[config.mk]
export PLATFORM = ihp-sg13g2
export DESIGN_NAME = control_unit
export DESIGN_NICKNAME = d
export VERILOG_FILES = /design/src/rtl/cu_pkg.sv /design/src/rtl/seq_counter.sv /design/src/rtl/control_unit.sv
export SDC_FILE = /design/constraint.sdc
export NUM_CORES = 1
export LEC_CHECK = 0
export ABC_AREA = 1
export ABC_CLOCK_PERIOD_IN_PS = 1500
export BUFFER_PORTS_ARGS = -buffer_cell sg13g2_buf_2
export CAP_MARGIN = 5
export CELL_PAD_IN_SITES_DETAIL_PLACEMENT = 0
export CELL_PAD_IN_SITES_GLOBAL_PLACEMENT = 2
export CORE_MARGIN = 20
export CORE_UTILIZATION = 26
export CTS_BUF_LIST = sg13g2_buf_8
export CTS_CLUSTER_DIAMETER = 60
export DETAILED_ROUTE_END_ITERATION = 10
export HOLD_SLACK_MARGIN = 0.02
export PLACE_DENSITY = 0.9
export SYNTH_ARGS = -nofsm -noshare
export SYNTH_HDL_FRONTEND = slang
export SYNTH_HIERARCHICAL = 1
export SYNTH_SLANG_ARGS = --single-unit
[constraint.sdc]
create_clock -name CLK -period 1.5 [get_ports CLK]
set_clock_uncertainty 0.2 [all_clocks]
set_input_delay 0.45 -clock CLK [delete_from_list [all_inputs] [get_ports CLK]]
set_output_delay 0.45 -clock CLK [all_outputs]
set_load 0.01 [all_outputs]
[src/rtl/cu_pkg.sv]
// -----------------------------------------------------------------------------
// cu_pkg -- shared definitions for the basic-computer control unit.
//
// Holds the memory-reference opcodes, the register-reference bit masks
// (applied to the 12-bit address field of IR), the bus-select and
// accumulator-operation encodings driven on busSel/acOp, and the
// sequence-counter geometry used by seq_counter.
// -----------------------------------------------------------------------------
package cu_pkg;

  // Sequence counter: timing states T0..T6.
  localparam int SC_W      = 3;
  localparam int SC_STATES = 7;
  localparam logic [SC_W-1:0] SC_LAST = 3'd6;

  // Width of the register-reference field (low bits of IR).
  localparam int RR_W = 12;

  // Memory-reference opcodes (IR[14:12]); 7 selects register-reference / I/O.
  localparam logic [2:0] OP_AND = 3'd0;
  localparam logic [2:0] OP_ADD = 3'd1;
  localparam logic [2:0] OP_LDA = 3'd2;
  localparam logic [2:0] OP_STA = 3'd3;
  localparam logic [2:0] OP_BUN = 3'd4;
  localparam logic [2:0] OP_BSA = 3'd5;
  localparam logic [2:0] OP_ISZ = 3'd6;
  localparam logic [2:0] OP_REG = 3'd7;

  // Register-reference bit masks.
  localparam logic [RR_W-1:0] RR_CLA = 12'h800;
  localparam logic [RR_W-1:0] RR_CLE = 12'h400;
  localparam logic [RR_W-1:0] RR_CMA = 12'h200;
  localparam logic [RR_W-1:0] RR_CME = 12'h100;
  localparam logic [RR_W-1:0] RR_CIR = 12'h080;
  localparam logic [RR_W-1:0] RR_CIL = 12'h040;
  localparam logic [RR_W-1:0] RR_INC = 12'h020;
  localparam logic [RR_W-1:0] RR_SPA = 12'h010;
  localparam logic [RR_W-1:0] RR_SNA = 12'h008;
  localparam logic [RR_W-1:0] RR_SZA = 12'h004;
  localparam logic [RR_W-1:0] RR_SZE = 12'h002;
  localparam logic [RR_W-1:0] RR_HLT = 12'h001;

  // Common-bus source select.
  typedef enum logic [2:0] {
    BUS_NONE = 3'd0,
    BUS_AR   = 3'd1,
    BUS_PC   = 3'd2,
    BUS_DR   = 3'd3,
    BUS_AC   = 3'd4,
    BUS_IR   = 3'd5,
    BUS_MEM  = 3'd6
  } bus_sel_e;

  // Accumulator operation.
  typedef enum logic [3:0] {
    AC_NOP  = 4'd0,
    AC_AND  = 4'd1,
    AC_ADD  = 4'd2,
    AC_LOAD = 4'd3,
    AC_CLA  = 4'd4,
    AC_CLE  = 4'd5,
    AC_CMA  = 4'd6,
    AC_CME  = 4'd7,
    AC_CIR  = 4'd8,
    AC_CIL  = 4'd9,
    AC_INC  = 4'd10
  } ac_op_e;

  // Top-level sequencing phase of the control unit.
  typedef enum logic [1:0] {
    PH_RESET = 2'd0,  // in or just out of reset, waiting for the first edge
    PH_INIT  = 2'd1,  // one-cycle PC clear
    PH_RUN   = 2'd2,  // normal fetch/decode/execute
    PH_HALT  = 2'd3   // frozen until reset
  } phase_e;

  // acOp carries a single operation, so when several accumulator bits of a
  // register-reference instruction are set, the most significant one wins.
  function automatic ac_op_e rr_ac_op(input logic [RR_W-1:0] rr);
    if (|(rr & RR_CLA)) return AC_CLA;
    if (|(rr & RR_CLE)) return AC_CLE;
    if (|(rr & RR_CMA)) return AC_CMA;
    if (|(rr & RR_CME)) return AC_CME;
    if (|(rr & RR_CIR)) return AC_CIR;
    if (|(rr & RR_CIL)) return AC_CIL;
    if (|(rr & RR_INC)) return AC_INC;
    return AC_NOP;
  endfunction

endpackage

[src/rtl/seq_counter.sv]
// -----------------------------------------------------------------------------
// seq_counter -- 3-bit timing-state counter with one-hot T decode.
//
// Ports:
//   clk    in   clock, rising edge
//   rst_n  in   asynchronous active-low reset (count -> 0)
//   clr    in   synchronous clear: next count is 0
//   inc    in   advance the count by one when not clearing
//   count  out  current sequence count (0..6)
//   t      out  one-hot timing states T0..T6
// The count wraps from 6 back to 0, so it never reaches 7.
// -----------------------------------------------------------------------------
module seq_counter
  import cu_pkg::*;
(
  input  logic                 clk,
  input  logic                 rst_n,
  input  logic                 clr,
  input  logic                 inc,
  output logic [SC_W-1:0]      count,
  output logic [SC_STATES-1:0] t
);

  // NOTE: state registers use non-blocking assignment so every flop samples
  // its inputs as they were before the clock edge, independent of block order.
  always_ff @(posedge clk or negedge rst_n) begin
    if (!rst_n) begin
      count <= '0;
    end else if (clr || count == SC_LAST) begin
      count <= '0;
    end else if (inc) begin
      count <= count + 3'd1;
    end
  end

  // NOTE: assigning a default at the top of every combinational block keeps
  // each output driven on every path, so no latch is inferred.
  always_comb begin
    t = '0;
    for (int i = 0; i < SC_STATES; i++) begin
      t[i] = (count == 3'(i));
    end
  end

endmodule

[src/rtl/control_unit.sv]
// -----------------------------------------------------------------------------
// control_unit -- hardwired control for a basic accumulator computer.
//
// Sequences fetch (T0..T2), indirect/decode (T3) and execute (T4..T6) and
// decodes the timing state, the latched opcode/indirect bit and the IR
// address field into datapath strobes.
//
// Parameters:
//   DATA_W  instruction/data word width (IR width)
//   ADDR_W  address/PC width; IR[ADDR_W+2:ADDR_W] is the opcode
// Ports:
//   CLK, RST_N              clock (rising edge), async active-low reset
//   IR                      current instruction register contents
//   irLD arLD arINR drLD drINR memRD memWR   datapath strobes
//   pcLD pcINR pcCLR ISZ SPA SNA SZA SZE     PC register controls
//   busSel / acOp           bus source and AC operation (cu_pkg encodings)
//   sc                      sequence count (timing state number)
//   halted                  set by the halt instruction
//
// Build option: define CU_HALT_EN to make register-reference bit 0x001 halt
// the machine until reset; otherwise that bit is a no-op and halted is 0.
//
// After reset is released the first clock edge enters a one-cycle INIT phase
// (pcCLR only, sc held at 0); the next edge starts T0. All strobes are gated
// by the run phase, which the async reset clears immediately, so an aborted
// instruction never completes a pending memory write.
// -----------------------------------------------------------------------------
module control_unit
  import cu_pkg::*;
#(
  parameter int DATA_W = 16,
  parameter int ADDR_W = 12
) (
  input  logic              CLK,
  input  logic              RST_N,
  input  logic [DATA_W-1:0] IR,
  output logic              irLD,
  output logic              arLD,
  output logic              arINR,
  output logic              drLD,
  output logic              drINR,
  output logic              memRD,
  output logic              memWR,
  output logic              pcLD,
  output logic              pcINR,
  output logic              pcCLR,
  output logic              ISZ,
  output logic              SPA,
  output logic              SNA,
  output logic              SZA,
  output logic              SZE,
  output logic [2:0]        busSel,
  output logic [3:0]        acOp,
  output logic [2:0]        sc,
  output logic              halted
);

  phase_e                 phase;
  logic                   run;
  logic                   sc_clr;
  logic                   halt_req;
  logic [SC_STATES-1:0]   t;
  logic [2:0]             opcode;
  logic                   ind;
  logic [RR_W-1:0]        rr;

  assign rr  = IR[RR_W-1:0];
  assign run = (phase == PH_RUN);

  seq_counter u_seq (
    .clk   (CLK),
    .rst_n (RST_N),
    .clr   (sc_clr),
    .inc   (run),
    .count (sc),
    .t     (t)
  );

  // Phase sequencing: reset -> INIT -> RUN, with an optional exit to HALT.
  always_ff @(posedge CLK or negedge RST_N) begin
    if (!RST_N) begin
      phase <= PH_RESET;
    end else begin
      case (phase)
        PH_RESET: phase <= PH_INIT;
        PH_INIT:  phase <= PH_RUN;
        PH_RUN:   if (halt_req) phase <= PH_HALT;
        PH_HALT:  phase <= PH_HALT;
        default:  phase <= PH_RESET;
      endcase
    end
  end

  // Opcode and indirect bit are captured at the end of T2, once IR holds the
  // freshly fetched word; later states decode from these copies.
  always_ff @(posedge CLK or negedge RST_N) begin
    if (!RST_N) begin
      opcode <= OP_AND;
      ind    <= 1'b0;
    end else if (run && t[2]) begin
      opcode <= IR[ADDR_W+2:ADDR_W];
      ind    <= IR[DATA_W-1];
    end
  end

`ifdef CU_HALT_EN
  assign halt_req = run && t[3] && (opcode == OP_REG) && !ind && |(rr & RR_HLT);
  assign halted   = (phase == PH_HALT);
`else
  logic unused_hlt_bit;
  assign unused_hlt_bit = |(rr & RR_HLT);
  assign halt_req       = 1'b0;
  assign halted         = 1'b0;
`endif

  // Sequence-counter clear: held outside the run phase, and at the last
  // timing state of each instruction class so the next cycle is T0.
  always_comb begin
    sc_clr = !run;
    if (run) begin
      if (t[3] && opcode == OP_REG) sc_clr = 1'b1;
      if (t[4] && (opcode == OP_STA || opcode == OP_BUN)) sc_clr = 1'b1;
      if (t[5] && (opcode == OP_AND || opcode == OP_ADD ||
                   opcode == OP_LDA || opcode == OP_BSA)) sc_clr = 1'b1;
      if (t[6]) sc_clr = 1'b1;
    end
  end

  // Strobe decode. pcCLR belongs to the INIT phase; everything else is a
  // function of the timing state while running.
  always_comb begin
    irLD   = 1'b0;
    arLD   = 1'b0;
    arINR  = 1'b0;
    drLD   = 1'b0;
    drINR  = 1'b0;
    memRD  = 1'b0;
    memWR  = 1'b0;
    pcLD   = 1'b0;
    pcINR  = 1'b0;
    pcCLR  = (phase == PH_INIT);
    ISZ    = 1'b0;
    SPA    = 1'b0;
    SNA    = 1'b0;
    SZA    = 1'b0;
    SZE    = 1'b0;
    busSel = BUS_NONE;
    acOp   = AC_NOP;

    if (run) begin
      // Fetch.
      if (t[0]) begin
        busSel = BUS_PC;
        arLD   = 1'b1;
      end
      if (t[1]) begin
        memRD = 1'b1;
        irLD  = 1'b1;
        pcINR = 1'b1;
      end
      // Decode: address field onto AR.
      if (t[2]) begin
        busSel = BUS_IR;
        arLD   = 1'b1;
      end
      // Indirect fetch, or register-reference execute.
      if (t[3]) begin
        if (opcode != OP_REG) begin
          if (ind) begin
            memRD  = 1'b1;
            arLD   = 1'b1;
            busSel = BUS_MEM;
          end
        end else if (!ind) begin
          acOp = rr_ac_op(rr);
          SPA  = |(rr & RR_SPA);
          SNA  = |(rr & RR_SNA);
          SZA  = |(rr & RR_SZA);
          SZE  = |(rr & RR_SZE);
        end
      end
      // Memory-reference execute.
      if (t[4]) begin
        case (opcode)
          OP_AND, OP_ADD, OP_LDA, OP_ISZ: begin
            memRD = 1'b1;
            drLD  = 1'b1;
          end
          OP_STA: begin
            memWR  = 1'b1;
            busSel = BUS_AC;
          end
          OP_BUN: begin
            pcLD   = 1'b1;
            busSel = BUS_AR;
          end
          OP_BSA: begin
            memWR  = 1'b1;
            arINR  = 1'b1;
            busSel = BUS_PC;
          end
          default: ;
        endcase
      end
      if (t[5]) begin
        case (opcode)
          OP_AND: acOp = AC_AND;
          OP_ADD: acOp = AC_ADD;
          OP_LDA: acOp = AC_LOAD;
          OP_BSA: begin
            pcLD   = 1'b1;
            busSel = BUS_AR;
          end
          OP_ISZ: drINR = 1'b1;
          default: ;
        endcase
      end
      // Only ISZ reaches T6: write back the incremented word and let the PC
      // skip when it became zero.
      if (t[6]) begin
        memWR  = 1'b1;
        busSel = BUS_DR;
        ISZ    = 1'b1;
      end
    end
  end

endmodule

==> results of run 1 <==
-- sequential cells by signal, summed over array words and instances (netlist names) --
| signal | cells |
|---|---|
| u_seq/count | 3 |
| ind | 1 |
| phase | 2 |
| opcode | 3 |
-- cells in the mapped netlist --
| cell | instances |
|---|---|
| o21ai_1 | 3 |
| buf_1 | 2 |
| nand3_1 | 8 |
| inv_1 | 26 |
| nor2b_1 | 9 |
| nand2_1 | 31 |
| nor4_1 | 1 |
| xnor2_1 | 1 |
| buf_4 | 1 |
| nor3_2 | 2 |
| a21oi_1 | 12 |
| inv_4 | 4 |
| buf_8 | 1 |
| nand2b_1 | 3 |
| nand4_1 | 4 |
| nor2_1 | 28 |
| nor2_2 | 1 |
| nor3_1 | 4 |
| tielo | 1 |
| nand2_2 | 2 |
| dfrbpq_1 | 9 |
-- cell type report --
cell class | instances | share of cell area
clock inverter | 1 | 0.00209
timing repair buffer | 94 | 0.318
clock buffer | 3 | 0.0272
tie | 1 | 0.00279
sequential | 9 | 0.172
multi-input combinational | 109 | 0.401
inverter | 30 | 0.0773
-- worst max-delay path by stage --
stage / startpoint / to / cells after the start
3_5_place_dp: IR[7] / acOp[1] / 7
4_1_cts: u_seq/count[2] / acOp[3] / 9
6_report: u_seq/count[2] / busSel[1] / 13
3_3_place_gp: IR[7] / acOp[1] / 7
5_1_grt: u_seq/count[2] / acOp[3] / 9
2_1_floorplan: u_seq/count[1] / acOp[1] / 7
-- cells by family (layout without fill, tap and decap cells) --
family          Yosys count  count (layout)  synth area share
simple gates             93              93             0.478
buf+inv                  34             128             0.148
compound gates           15              15            0.0849
flops                     9               9             0.275
other cells               1               1           0.00453
xor+xnor                  1               1           0.00906
-- where the power goes --
part	internal, W	switching, W
Sequential	0.000452	0.0000624
Clock	0.000149	0.0000609
Combinational	0.000467	0.000501
-- metrics by stage --
stage | TNS (ns) | setup slack (ns)
after CTS | -3.02 | -0.201
after global placement | -1.05 | -0.115
after detailed placement | -0.942 | -0.127
final | -2.40 | -0.190
after floorplan | -0.00579 | -0.00579
after global routing | -4.11 | -0.289
-- worst max-delay path, cell delays in order (launching register included) --
cell	delay, ns
dfrbpq_2	0.20
inv_2	0.03
nand3_1	0.08
inv_1	0.07
buf_2	0.08
nand2_2	0.04
inv_2	0.03
nand2_2	0.07
nand2_1	0.05
nand2_1	0.05
nand2_1	0.04
nand2_1	0.05
nand2_1	0.04
buf_2	0.08
-- timing repair --
action,CTS,global route
pin swaps,4,12
gates cloned,0,0
endpoints found under the setup margin,21,23
hold endpoints to repair,0,0
hold buffers,0,0
gates resized for setup,11,39
setup buffers,4,9
-- per-layer routing --
metal   up-vias  GRT usage
Metal1      658          -
Metal2      450     0.0962
Metal3        6     0.0645
Metal4        0          0
Metal5        -          0
==> key figures, run 1 <==
Status
  – Status: complete, but fails checks
  – Failing checks: negative setup slack

Logic synthesis
  – Synth top area share: 0.275
  – Post-Syn Nets: 171
  – Cells after synthesis: 153
  – Distinct cells, synth: 21
  – Seq/Total Area, Yosys: 0.275
  – Ys Warns: 4
  – Avg Cell Area, Syn: 10.5 um^2
  – Cell area after synthesis: 1600 um^2
  – Yosys top cell by area: dfrbpq_1
  – Area contributors post-synth: dfrbpq_1, nand2_1, nor2_1, inv_1, a21oi_1
  – Synthesized flop and latch total: 9

Global routing
  – Largest net degree at the start of global routing: 9
  – Gr usage total: 0.0392
  – Number of global-route vias before repair: 1138
  – Initial antenna violation count: 0
  – Grt ovf: 0
  – First-pass GRT wire length: 6.36 mm

Routing
  – Initial DRC Count: 24
  – WL Metal2: 2.36 mm
  – Routed len/inst: 16.9 um
  – First-pass DRT Iterations: 4
  – Routed WL: 4.18 mm
  – DR top layer: Metal4
  – Metal3 routed WL: 1.80 mm
  – DR DRC count: 0
  – DR WL Metal4: 13 um
  – Via count: 1114
  – DR vias/cell: 4.51
  – Antenna viol nets, final: 0

Floorplan
  – Row count: 20
  – Num ports: 44
  – Die width: 119 um
  – Die height: 119 um
  – Die footprint: 14000 um^2
  – Starting Density: 0.271
  – Core ar.: 5910 um^2
  – # Taps: 0

Finish
  – Final core utilization: 0.440
  – Area Overhead vs Synth: 62.6%
  – Post-route cell area: 2610 um^2
  – Commonest non-fill, non-tap cell in the layout: buf_2
  – Multi-input logic area: 1050 um^2
  – Number of fill cells: 418
  – Storage cell area: 448 um^2
  – Diodes inserted: 0
  – Share of layout cells above drive strength 1: 0.429
  – Non-filler cells, final: 247
  – Most frequent cells in the layout: buf_2, buf_1, nand2_1, inv_1, nor2_1
  – Final net count: 266

Min path
  – Hold path start: phase[1]
  – WHS Path Cells: 2
  – WHS Endpoint: phase[1]
  – Worst min path class: reg2reg

Setup path
  – Worst setup path class: reg2out
  – Setup slack, reg-to-reg: 0.10 ns
  – CP arrival: 1.04 ns
  – R2r startpoint: u_seq/count[2]
  – Crit end category: output pin
  – Worst reg2reg path endpoint: u_seq/count[2]
  – CP Launch Type: flip-flop
  – Reg2Reg Depth: 14
  – Worst EP required: 0.85 ns
  – Crit Path Max Fanout: 4

STA
  – RSZ-0062 raised after global routing: true
  – # setup viols final: 19
  – Final hold slack: 0.0971 ns
  – Minimum clock period: 1.69 ns
  – Hold Fails Final Rpt: 0
  – Fin crit share: 1.13
  – Fmax: 592 MHz
  – Max-fanout violation count: 0
  – Worst-Margin Slew: 0.176 ns
  – Slew Viols, Final: 0
  – Max-slew headroom: 0.930
  – Min setup slack post-route: -0.190 ns

Clock tree
  – Clock Latency Late Sink: 0.12 ns
  – Clk pin slew, worst setup/hold paths: 0.02 ns
  – H-tree Lvls: 1
  – Clk root buf: buf_8
  – Clk sink count: 9
  – Clock Tree Buf Depth: 2
  – CTS buffer count: 3
  – TritonCTS clock tree: done

Flow run
  – Maxcap violations: 0

Power and ir drop
  – Tot Pwr: 0.00169 W
  – Leak: 214 nW
  – Worst VDD drop: 0.0106 V
  – Power Density: 650 nW/um^2

Placement
  – DP Wirelength: 3.49 mm
  – Port Buf Inserts: 41
  – Dpl cells: 230
  – RD Place Congestion: 0.526
  – Placed cell areas: 2240 um^2
Power figures use the tool's default switching activity.
==> run 2, diff against run 1 <==
- BUFFER_PORTS_ARGS: -buffer_cell sg13g2_buf_2 -> unset
- DONT_BUFFER_PORTS: unset -> 1
- GPL_TIMING_DRIVEN: unset -> 0
- PLACE_DENSITY: 0.9 -> 0.7
==> run 2 against run 1 <==
  * The flow still finishes with violations (negative setup slack)
  * Utilization shrank 6.3 points
  * Cell area fell by 14%
  * Total power is 14% lower
  * Worst setup slack got worse by 0.024 ns
  * Register-to-register slack worse by 0.03 ns
  * Clock power about the same
  * Die area unchanged
  * Wire length decreased by 1.1%
  * Largest power group unchanged
  * Final cell count decreased by 23%
  * Sequential power up 8.9%
==> key figures, run 2 (synthesis results as in run 1) <==
Setup path
  – CP Launch Point: u_seq/count[2]
  – CP arrival: 1.06 ns
  – Crit end category: output pin
  – Worst EP required: 0.85 ns
  – Crit Path Max Fanout: 8
  – R2r startpoint: phase[1]
  – Worst setup path class: reg2out
  – CP Launch Type: flip-flop

Global routing
  – First-pass GRT wire length: 6.16 mm
  – Largest net degree at the start of global routing: 10
  – Metal2 usage: 0.0959
  – Initial antenna violation count: 0
  – Gr usage total: 0.0390
  – Number of global-route vias before repair: 965
  – Grt peak-use layer: Metal2
  – Metal4 Use GR: 0
  – GR Layer Usage Metal3: 0.0640
  – Grt ovf: 0

STA
  – Fin crit share: 1.14
  – Max-slew headroom: 0.919
  – Worst-Margin Slew: 0.203 ns
  – # setup viols final: 19
  – Min setup slack post-route: -0.214 ns
  – Minimum clock period: 1.71 ns
  – RSZ-0062 raised after global routing: true
  – Max-fanout violation count: 0
  – Fmax: 583 MHz
  – Slew Viols, Final: 0
  – Hold Fails Final Rpt: 0

Placement
  – DP Wirelength: 3.27 mm
  – Pre-CTS WS: -0.285 ns
  – Dpl cells: 155
  – Port Buf Inserts: 0
  – RD Place Congestion: 0.486

Routing
  – Antenna viol nets, final: 0
  – DR vias/cell: 5.27
  – Routed len/inst: 21.7 um
  – DR DRC count: 0
  – Routed WL: 4.13 mm
  – Initial DRC Count: 30
  – Via count: 1002
  – First-pass DRT Iterations: 4

Clock tree
  – Clock Tree Buf Depth: 2
  – CTS buffer count: 3
  – Clock Latency Late Sink: 0.12 ns
  – TritonCTS clock tree: done
  – Clk pin slew, worst setup/hold paths: 0.02 ns
  – H-tree Lvls: 1
  – Clk root buf: buf_8
  – Clk sink count: 9

Min path
  – Hold path start: phase[0]
  – Worst min path class: reg2reg

Floorplan
  – Row count: 20
  – Die width: 119 um
  – Die height: 119 um
  – Starting Density: 0.271
  – Num ports: 44
  – Core ar.: 5910 um^2
  – # Taps: 0
  – Die footprint: 14000 um^2

Finish
  – Share of layout cells above drive strength 1: 0.405
  – Most frequent cells in the layout: buf_1, inv_1, nor2_1, nand2_1, nand2_2
  – Non-filler cells, final: 190
  – Largest registers: opcode: 3 flops, u_seq/count: 3 flops, phase: 2 flops
  – Final net count: 209
  – Diodes inserted: 0
  – Area Overhead vs Synth: 39.5%
  – Number of fill cells: 419
  – Commonest non-fill, non-tap cell in the layout: buf_1

Status
  – Failing checks: negative setup slack
  – Status: complete, but fails checks

Power and ir drop
  – Share of power burned in registers: 0.383
  – Worst VDD drop: 0.00746 V
  – Leak: 239 nW
  – Psw: 0.000587 W
  – Switch share: 0.401
  – Power Density: 655 nW/um^2
  – Combinational share of power: 0.474
  – Share of power burned in the clock network: 0.143
  – Power Internal: 0.000876 W

Flow run
  – Maxcap violations: 0
-- run 2: cell type report --
cell class	count	area [um^2]	share of cell area
multi-input cells	109	1100	0.491
flip-flops and latches	9	448	0.200
repair buffers	33	323	0.144
inverters	30	209	0.0933
plain buffers	4	74.4	0.0333
clock buffers	3	70.8	0.0317
tie cells	1	7.26	0.00325
clock inverters	1	5.44	0.00244
-- run 2: worst paths after layout --
check	slack [ns]	end	cells after the start
max	-0.21	acOp[1]	8
min	0.11	phase[1]	2
max reg2reg	0.07	u_seq/count[2]	13
min reg2reg	0.11	phase[1]	2
max in group asynchronous	0.85	u_seq/count[1]	0
min in group asynchronous	0.22	phase[1]	0
-- run 2: power groups by stage --
| stage | clock network (W) | logic [W] | registers, W |
|---|---|---|---|
| detailed placement | 0 | 0.000509 | 0.000552 |
| CTS | 0.000214 | 0.000691 | 0.000559 |
| global route | 0.000224 | 0.000784 | 0.000573 |
| floorplan | 0 | 0.000401 | 0.000527 |
| global placement | 0 | 0.000510 | 0.000554 |
| finish | 0.000210 | 0.000694 | 0.000561 |
-- run 2: repair_timing --
action                                  4_1_cts  5_1_grt
hold buffers                                  0        0
gates resized for setup                      47       19
setup buffers                                26       11
endpoints found under the setup margin       24       24
pin swaps                                    14       12
-- run 2: metrics by stage --
step | power [W] | setup TNS (ns) | utilization | hold WS (ns) | area [um^2]
after floorplan | 0.000928 | -0.00579 | - | 0.0802 | 1610
after global placement | 0.00106 | -2.18 | 0.272 | 0.0904 | 1610
after detailed placement | 0.00106 | -3.26 | 0.275 | 0.109 | 1620
after CTS | 0.00146 | -2.84 | 0.349 | 0.116 | 2060
after global routing | 0.00158 | -4.13 | 0.378 | 0.133 | 2240
final | 0.00146 | -2.57 | 0.378 | 0.106 | 2240
-- run 2: metal layers --
metal | vias up | routed length (um)
Metal4 | 0 | 20
Metal3 | 6 | 1840
Metal2 | 446 | 2270
Metal1 | 550 | -
Metal5 | - | 0
-- run 2: critical path: stages (launching register included) --
cell      delay (ns)
dfrbpq_2        0.24
inv_2           0.04
nand3_1         0.10
inv_1           0.07
inv_2           0.03
nor3_2          0.09
nand3_1         0.10
buf_4           0.11
o21ai_1         0.16
==> run 3, diff against run 2 <==
- ABC_CLOCK_PERIOD_IN_PS: 1500 -> unset
- CORE_UTILIZATION: 26 -> 31
- PLACE_DENSITY: 0.7 -> 0.83
- clock period: 1.5 -> 1.4 ns (I/O delays scaled with it)
==> run 3 against run 2 <==
  * The run still ends with negative setup slack unresolved
  * Critical path depth unchanged
  * Hold slack worse by 0.0039 ns
  * Count of clock-buffer cells in the layout unchanged
  * Utilization is 11 points higher
==> key figures, run 3 (synthesis results as in run 1) <==
Setup path
  – CP Launch Type: flip-flop
  – Crit end category: output pin
  – Crit Path Max Fanout: 7
  – CP arrival: 1.12 ns
  – CP delay by family, top: simple AND/OR/NAND/NOR gates
  – Critical path cell sequence: nand3_1 > buf_1 > inv_2 > inv_2 > nor3_2 > nand3_1 > buf_4 > o21ai_1
  – Critical-path top delay cell: dfrbpq_2
  – Worst setup path class: reg2out
  – Worst EP required: 0.78 ns
  – WP buf/inv: 4
  – Highest cell delay on the worst timing path: 0.25 ns

STA
  – Min setup slack post-route: -0.336 ns
  – Fin crit share: 1.24
  – Fmax: 576 MHz
  – Minimum clock period: 1.74 ns
  – Worst-Margin Slew: 0.203 ns
  – Max-fanout violation count: 0
  – # setup viols final: 20
  – Hold Fails Final Rpt: 0
  – Slew Viols, Final: 0
  – Final setup TNS: -4.92 ns
  – Max-slew headroom: 0.919
  – RSZ-0062 raised after global routing: true

Clock tree
  – Clk pin slew, worst setup/hold paths: 0.02 ns
  – Post-CTS Hold Buffers: 0
  – TritonCTS clock tree: done
  – Clk root buf: buf_8
  – Clock Latency Late Sink: 0.12 ns
  – CTS buffer count: 3
  – Clock Tree Buf Depth: 2
  – H-tree Lvls: 1
  – Clk sink count: 9

Global routing
  – Number of global-route vias before repair: 1035
  – Gr usage total: 0.0480
  – Metal4 Use GR: 0
  – GR Layer Usage Metal3: 0.0710
  – Largest net degree at the start of global routing: 10
  – First-pass GRT wire length: 6.67 mm
  – Metal2 usage: 0.129
  – Initial antenna violation count: 0
  – Grt peak-use layer: Metal2
  – Grt ovf: 0

Routing
  – Via count: 1066
  – Antenna viol nets, final: 0
  – DR vias/cell: 5.23
  – Routed WL: 4.44 mm
  – Routed len/inst: 21.8 um
  – First-pass DRT Iterations: 4
  – Metal3 routed WL: 1.85 mm
  – DR DRC count: 0
  – Initial DRC Count: 68
  – DR WL Metal4: 128 um
  – WL Metal2: 2.46 mm

Finish
  – Diodes inserted: 0
  – Final net count: 223
  – Share of layout cells above drive strength 1: 0.407
  – Area Overhead vs Synth: 48.8%
  – Most frequent cells in the layout: buf_1, nor2_1, nand2_2, inv_1, nand2_1
  – Largest registers: opcode: 3 flops, u_seq/count: 3 flops, phase: 2 flops
  – Commonest non-fill, non-tap cell in the layout: buf_1

Placement
  – Pre-CTS WS: -0.337 ns
  – RD Place Congestion: 0.506
  – Port Buf Inserts: 0
  – DP Wirelength: 3.15 mm

Flow run
  – Maxcap violations: 0

Power and ir drop
  – Tot Pwr: 0.00163 W
  – Combinational share of power: 0.491
  – Share of power burned in the clock network: 0.138
  – Worst VDD drop: 0.00965 V
  – Psw: 0.000662 W
  – Power Internal: 0.000970 W
  – Switch share: 0.406
  – Power Density: 685 nW/um^2
  – Share of power burned in registers: 0.371
  – Leak: 170 nW

Floorplan
  – Die width: 112 um
  – Core ar.: 4870 um^2
  – # Taps: 0
  – Starting Density: 0.329
  – Row count: 18
  – Die footprint: 12500 um^2
  – Die height: 112 um
  – Num ports: 44

Status
  – Status: complete, but fails checks
  – Failing checks: negative setup slack

Min path
  – Worst min path class: reg2reg
[run 3: changes by cell type in the layout (fill, tap and decap cells not counted), sizes merged]
cell / previous run / this run
buf: 40 / 54
[run 3: tightest hold or removal path, delay by kind of cell (launching register included)]
family	cells	cell delay [ns]
flops	1	0.18
simple gates	1	0.04
buf+inv	1	0.04
[run 3: power by group through the flow]
| stage | clock [W] | sequential [W] | combinational (W) |
|---|---|---|---|
| floorplan | 0 | 0.000568 | 0.000430 |
| global placement | 0 | 0.000594 | 0.000538 |
| detailed placement | 0 | 0.000592 | 0.000542 |
| CTS | 0.000228 | 0.000598 | 0.000750 |
| global route | 0.000240 | 0.000614 | 0.000890 |
| finish | 0.000226 | 0.000605 | 0.000802 |
[run 3: area by class of cell]
class	count	area (um^2)
fillers	305	2480
multi-input cells	109	1100
repair buffers	47	461
flip-flops and latches	9	448
inverters	30	216
plain buffers	4	76.2
clock buffers	3	70.8
tie cells	1	7.26
clock inverters	1	5.44
[run 3: final timing paths]
| path | from | endpoint | slack [ns] | cells past startpoint |
|---|---|---|---|---|
| min reg2reg | phase[0] | phase[1] | 0.10 | 2 |
| max reg2reg | u_seq/count[0] | u_seq/count[2] | -0.33 | 17 |
| min in group asynchronous | RST_N | phase[0] | 0.19 | 0 |
| max | u_seq/count[0] | acOp[1] | -0.34 | 8 |
| max in group asynchronous | RST_N | opcode[0] | 0.79 | 0 |
| min | phase[0] | phase[1] | 0.10 | 2 |
[run 3: layer usage]
layer   part of all wire  vias to the layer above
Metal1                 -                      577
Metal2              0.55                      462
Metal3              0.42                       27
Metal4             0.029                        0
Metal5                 0                        -
[run 3: through the flow]
| step | util | std cells | instance area [um^2] | hold slack (ns) |
|---|---|---|---|---|
| finish | 0.490 | 204 | 2380 | 0.102 |
| floorplan | - | 153 | 1610 | 0.0802 |
| global route | 0.490 | 204 | 2380 | 0.136 |
| global placement | 0.331 | 153 | 1610 | 0.0903 |
| CTS | 0.441 | 193 | 2140 | 0.0976 |
| detailed placement | 0.334 | 155 | 1630 | 0.0970 |
[run 3: timing repair]
action                                  in CTS  in global routing
setup buffers                               34                 12
gates resized for setup                     51                 22
endpoints found under the setup margin      24                 23
pin swaps                                   11                 11
